### src/rtl/wm_trigger_sequencer.sv
// Round-robin sequencer feeding one requester's 64-bit key serially into the watermark core.
// Optional requester lockout is built when WM_SEQ_LOCKOUT_EN is defined.
module wm_trigger_sequencer #(
  parameter int N_REQ      = 3,
  parameter int TIMEOUT    = 4,
  parameter int LOCK_LIMIT = 3
) (
  input  logic                  clk,
  input  logic                  rst,
  input  logic [N_REQ-1:0]      req,
  input  logic [N_REQ*64-1:0]   key,
  output logic [N_REQ-1:0]      done,
  output logic                  match,
  output logic [63:0]           sig_out,
  output logic                  busy,
  output logic [2:0]            grant_id,
  output logic [N_REQ-1:0]      locked,
  output logic                  tr_we,
  output logic                  tr_bit,
  input  logic                  sig_valid,
  input  logic [63:0]           sig_value
);

  if (N_REQ < 2 || N_REQ > 8 || TIMEOUT < 1 || TIMEOUT > 255 ||
      LOCK_LIMIT < 1 || LOCK_LIMIT > 255) begin : g_cfg_check
    $error("wm_trigger_sequencer: parameter out of range");
  end

  typedef enum logic [1:0] {
    S_IDLE,
    S_SHIFT,
    S_WAIT,
    S_DONE
  } state_t;

  state_t           r_state;
  state_t           w_next;

  logic [2:0]       r_ptr;
  logic [2:0]       r_grant;
  logic [63:0]      r_shift;
  logic [5:0]       r_bit_cnt;
  logic [7:0]       r_wait_cnt;
  logic             r_match;
  logic [63:0]      r_sig;

  logic [N_REQ-1:0] w_elig;
  logic             w_any;
  logic [2:0]       w_winner;
  logic [2:0]       w_ptr_next;
  logic [63:0]      w_key_sel;
  logic             w_wait_last;

  assign w_elig      = req & ~locked;
  assign w_wait_last = (r_wait_cnt == 8'(TIMEOUT - 1));
  assign w_ptr_next  = (w_winner == 3'(N_REQ - 1)) ? 3'd0 : w_winner + 3'd1;

  // Two passes: first eligible index at/after the pointer, else first below it (wrap).
  always_comb begin
    w_any    = 1'b0;
    w_winner = '0;
    for (int unsigned i = 0; i < N_REQ; i++) begin
      if (!w_any && w_elig[i] && (3'(i) >= r_ptr)) begin
        w_any    = 1'b1;
        w_winner = 3'(i);
      end
    end
    for (int unsigned i = 0; i < N_REQ; i++) begin
      if (!w_any && w_elig[i] && (3'(i) < r_ptr)) begin
        w_any    = 1'b1;
        w_winner = 3'(i);
      end
    end
  end

  always_comb begin
    w_key_sel = '0;
    for (int unsigned i = 0; i < N_REQ; i++) begin
      if (w_winner == 3'(i)) begin
        w_key_sel = key[64*i +: 64];
      end
    end
  end

  always_ff @(posedge clk) begin
    if (rst) begin
      r_state <= S_IDLE;
    end else begin
      r_state <= w_next;
    end
  end

  always_comb begin
    w_next = r_state;
    case (r_state)
      S_IDLE:  if (w_any) w_next = S_SHIFT;
      S_SHIFT: if (r_bit_cnt == 6'd63) w_next = S_WAIT;
      S_WAIT:  if (sig_valid || w_wait_last) w_next = S_DONE;
      S_DONE:  w_next = S_IDLE;
      default: w_next = S_IDLE;
    endcase
  end

  always_ff @(posedge clk) begin
    if (rst) begin
      r_ptr      <= '0;
      r_grant    <= '0;
      r_shift    <= '0;
      r_bit_cnt  <= '0;
      r_wait_cnt <= '0;
      r_match    <= 1'b0;
      r_sig      <= '0;
    end else begin
      case (r_state)
        S_IDLE: begin
          if (w_any) begin
            r_shift    <= w_key_sel;
            r_grant    <= w_winner;
            r_ptr      <= w_ptr_next;
            r_bit_cnt  <= '0;
            r_wait_cnt <= '0;
          end
        end
        S_SHIFT: begin
          r_shift   <= {r_shift[62:0], 1'b0};
          r_bit_cnt <= r_bit_cnt + 6'd1;
        end
        S_WAIT: begin
          // A strobe on the final wait cycle still counts as a match.
          if (sig_valid) begin
            r_match    <= 1'b1;
            r_sig      <= sig_value;
            r_wait_cnt <= '0;
          end else if (w_wait_last) begin
            r_match    <= 1'b0;
            r_sig      <= '0;
            r_wait_cnt <= '0;
          end else begin
            r_wait_cnt <= r_wait_cnt + 8'd1;
          end
        end
        default: ;
      endcase
    end
  end

  always_comb begin
    busy     = (r_state != S_IDLE);
    tr_we    = (r_state == S_SHIFT);
    tr_bit   = (r_state == S_SHIFT) && r_shift[63];
    match    = r_match;
    sig_out  = r_sig;
    grant_id = r_grant;
    done     = '0;
    for (int unsigned i = 0; i < N_REQ; i++) begin
      done[i] = (r_state == S_DONE) && (r_grant == 3'(i));
    end
  end

`ifdef WM_SEQ_LOCKOUT_EN
  logic [7:0] r_fail [N_REQ];

  // Counter is updated at the end of DONE, so the lock shows the cycle after.
  always_ff @(posedge clk) begin
    if (rst) begin
      for (int unsigned i = 0; i < N_REQ; i++) begin
        r_fail[i] <= '0;
      end
    end else if (r_state == S_DONE) begin
      for (int unsigned i = 0; i < N_REQ; i++) begin
        if (r_grant == 3'(i)) begin
          if (r_match) begin
            r_fail[i] <= '0;
          end else if (r_fail[i] < 8'(LOCK_LIMIT)) begin
            r_fail[i] <= r_fail[i] + 8'd1;
          end
        end
      end
    end
  end

  always_comb begin
    locked = '0;
    for (int unsigned i = 0; i < N_REQ; i++) begin
      locked[i] = (r_fail[i] >= 8'(LOCK_LIMIT));
    end
  end
`else
  assign locked = '0;
`endif

endmodule

### config.mk
export PLATFORM = ihp-sg13g2
export DESIGN_NAME = wm_trigger_sequencer
export DESIGN_NICKNAME = d
export VERILOG_FILES = /design/src/rtl/wm_trigger_sequencer.sv
export SDC_FILE = /design/constraint.sdc
export NUM_CORES = 1
export LEC_CHECK = 0
export BUFFER_PORTS_ARGS = -buffer_cell sg13g2_buf_1
export CAP_MARGIN = 40
export CORE_MARGIN = 35
export CORE_UTILIZATION = 56
export CTS_CLUSTER_DIAMETER = 100
export DETAILED_ROUTE_END_ITERATION = 10
export GPL_TIMING_DRIVEN = 1
export PLACE_DENSITY = 0.95
export RECOVER_POWER = 25
export SETUP_SLACK_MARGIN = 0.15
export SLEW_MARGIN = 40
export SYNTH_ARGS = -nofsm -noshare
export SYNTH_HDL_FRONTEND = slang
export SYNTH_SLANG_ARGS = --single-unit
### constraint.sdc
create_clock -name clk -period 2.3 [get_ports clk]
set_input_delay 0.345 -clock clk [delete_from_list [all_inputs] [get_ports clk]]
set_output_delay 0.345 -clock clk [all_outputs]
set_load 0.05 [all_outputs]
==> results.sh <==
export IMPL_internal_power_uw=5965
export IMPL_final_setup_skew_ns=0.01046
export IMPL_first_iter_violations=890
export IMPL_nNetsFinal=1772
export IMPL_routed_via_density=6.071
export IMPL_antenna_left=0
export IMPL_place_hpwl_um=39310
export IMPL_register_area_sq_um=7250
export IMPL_setup_ws_ns=0.6154
export IMPL_finalSetupTns_ns=0
export IMPL_die_area_sq_um=57010
export IMPL_num_vias=9228
export IMPL_antenna_found_initial=0
export IMPL_hold_depth=3
export IMPL_path_cells="nand2b_1 -> buf_1 -> inv_1 -> and2_1 -> buf_1"
export IMPL_slowest_stage="dfrbpq_1"
export IMPL_core_area_sq_um=27380
export IMPL_firstDrtPassIters=5
export IMPL_portBuffers=334
export IMPL_fin_crit_ns=1.685
export IMPL_insertion_delay_ns=0.37
export IMPL_cp_buffers_inverters=3
export IMPL_cellLeakagePower_uw=0.5744
export IMPL_outcome="complete, but fails checks"
export IMPL_clockRootBuffer="buf_8"
export IMPL_worstHoldPathType="input pin to register"
export IMPL_dpl_cell_area_sq_um=18740
export IMPL_drv_fanout=1
export IMPL_r2r_worst_path_cells=9
export IMPL_path_max_fanout=8
export IMPL_holdBufCountCts=0
export IMPL_synth_main_ff_cell="dfrbpq_1"
export IMPL_area_delta_synth_final_pct=27.34
export IMPL_multi_input_area_sq_um=6946
export IMPL_slew_headroom_pct=85.45
export IMPL_initial_core_util_pct=58.24
export IMPL_cts_tree="built"
export IMPL_seqPwrFrac_pct=50.5
export IMPL_yosysSeqAreaShare_pct=45.46
export IMPL_grt_use_total_pct=10.77
export IMPL_drive_gt1_share_pct=7.895
export IMPL_rsz0062_at_grt="false"
export IMPL_synth_seq_cells=148
export IMPL_fin_crit_sh_pct=73.24
export IMPL_fillers=1207
export IMPL_finalHoldViolations=0
export IMPL_power_frac_clock_pct=40.9
export IMPL_yosysWarningCount=1
export IMPL_worstSetupPathType="register to output port"
export IMPL_ios=339
export IMPL_place_gp_congestion=0.6070
export IMPL_startpoint_type="register"
export IMPL_drv_cap=0
export IMPL_violations="max-fanout violations"
export IMPL_fmax_mhz=593.6
export IMPL_syn_area_sq_um=15950
export IMPL_drc=0
export IMPL_ys_types=35
export IMPL_ir_worst_vdd_uv=8864
export IMPL_avgRoutedWirePerCell_um=31.57
export IMPL_worstMarginPinSlew_ns=0.3649
export IMPL_final_common_cell="buf_1"
export IMPL_worst_path_largest_cell_delay_ns=0.23
export IMPL_grt_pass1_vias=8976
export IMPL_combPwrFrac_pct=8.6
export IMPL_grt_pass1_wl_um=69380
export IMPL_switching_share_pct=19.06
export IMPL_rows=43
export IMPL_htreeDepth=5
export IMPL_die_width_um=238.8
export IMPL_post_place_ws_ns=0.5060
export IMPL_dp_cells=1459
export IMPL_stdcell_count=1520
export IMPL_grt_ovfl_total=0
export IMPL_cts_sinks=148
export IMPL_syn_inst=952
export IMPL_endpoint_kind="output port"
export IMPL_cts_setup_buffers=0
export IMPL_path_common_cell="buf_1"
export IMPL_power_uw=7370
export IMPL_slew_viol_final=0
export IMPL_setup_viol=0
export IMPL_clk_pin_slew_ns=0.03
export IMPL_path_depth=5
export IMPL_grt_max_degree=17
export IMPL_design_area_sq_um=20310
export IMPL_ctsResizeCount=0
export IMPL_layout_common_cells="buf_1 (457), dfrbpq_1 (148), tiehi (148)"
export IMPL_switchingPower_uw=1405
export IMPL_syn_area_per_cell_sq_um=16.75
export IMPL_cts_path_max_buffers=3
export IMPL_cp_arrival_ns=1.34
export IMPL_antenna_cells=0
export IMPL_taps=0
export IMPL_cpLargestDelayFamily="buffers and inverters"
export IMPL_die_h_um=238.8
export IMPL_numCtsBuffers=49
export IMPL_cp_required_ns=1.96
export IMPL_p_per_area_nw_per_um2=362.9
export IMPL_wirelength_um=47990
==> sequential cells by signal, summed over array words and instances (netlist names) <==
register	cells
r_shift	64
sig_out	64
r_wait_cnt	8
r_bit_cnt	6
r_ptr	2
r_state	2
grant_id	1
match	1
==> synthesized netlist by cell type, types with 3 or more instances <==
library cell  instances  area [sq um]
a21o_1               66         838.3
a21oi_1              78         707.6
a221oi_1             65         943.5
a22oi_1               5         54.24
and2_1               68         616.9
buf_1                30         217.7
buf_16               14         635.0
buf_2                32         290.3
buf_4                19         275.8
buf_8                11         259.5
dfrbpq_1            148          7250
inv_1                10         54.43
nand2_1              78         566.1
nand2_2              60         653.2
nand2b_1              7         63.50
nand3_1              65         589.7
nand3b_1              4         50.80
nand4_1              64         696.7
nor2_1               23         166.9
nor3_1                9         81.65
o21ai_1              74         671.3
or2_1                 3         27.22
==> power by group through the flow <==
stage	combinational [uW]	sequential, uW	clock (uW)
after floorplan	440	3730	0
after global placement	591	3740	0
after detailed placement	611	3750	0
after CTS	618	3720	3020
after global routing	706	3730	3150
final	637	3720	3010
==> metrics by stage <==
stage / hold slack [ns] / util (%)
2_1_floorplan: 0.2616 / -
6_report: 0.1905 / 74.16
3_3_place_gp: 0.2711 / 68.45
3_5_place_dp: 0.2772 / 68.45
5_1_grt: 0.1550 / 74.16
4_1_cts: 0.1687 / 74.18
==> tightest hold or removal path: cells and delay by family <==
family                 cells  cell delay (ns)
AO/OA/AOI/OAI              1             0.07
buffers and inverters      1             0.05
AND/OR/NAND/NOR            1             0.06
==> metal layers <==
metal / routed length, um / GRT usage (%) / share of wire (%) / up-vias
Metal5: 57 / 0 / 0.12 / -
Metal2: 26330 / 29.44 / 55 / 4271
Metal3: 18830 / 14.89 / 39 / 420
Metal1: - / - / - / 4528
Metal4: 2772 / 0.2902 / 5.8 / 9
==> final timing paths <==
path | from | endpoint | slack [ns]
setup / recovery | r_state[1]$_SDFFE_PP0P_ | tr_bit | 0.62
hold / removal | sig_value[43] | sig_out[43]$_SDFFE_PP0P_ | 0.19
setup reg to reg | r_ptr[1]$_SDFFE_PP0P_ | r_shift[30]$_SDFFE_PP0P_ | 0.65
hold reg to reg | r_shift[49]$_SDFFE_PP0P_ | r_shift[49]$_SDFFE_PP0P_ | 0.28
==> layout make-up <==
| class | instances | area share (%) |
|---|---|---|
| clock buffer | 49 | 7.406 |
| clock inverter | 12 | 0.3216 |
| inverter | 10 | 0.2680 |
| multi-input combinational | 686 | 34.20 |
| sequential | 148 | 35.70 |
| tie | 152 | 5.432 |
| timing repair buffer | 463 | 16.67 |
==> cells by family (layout without fill, tap and decap cells) <==
logic type      Yosys count  count (layout)  share of synthesized area [%]
buf+inv                 116             534                          10.86
other cells               2             152                        0.09101
flops                   148             148                          45.46
compound gates          291             291                          20.43
xor+xnor                  2               2                         0.1820
simple gates            393             393                          22.97
Note: power is estimated with default switching activity, not from simulation.
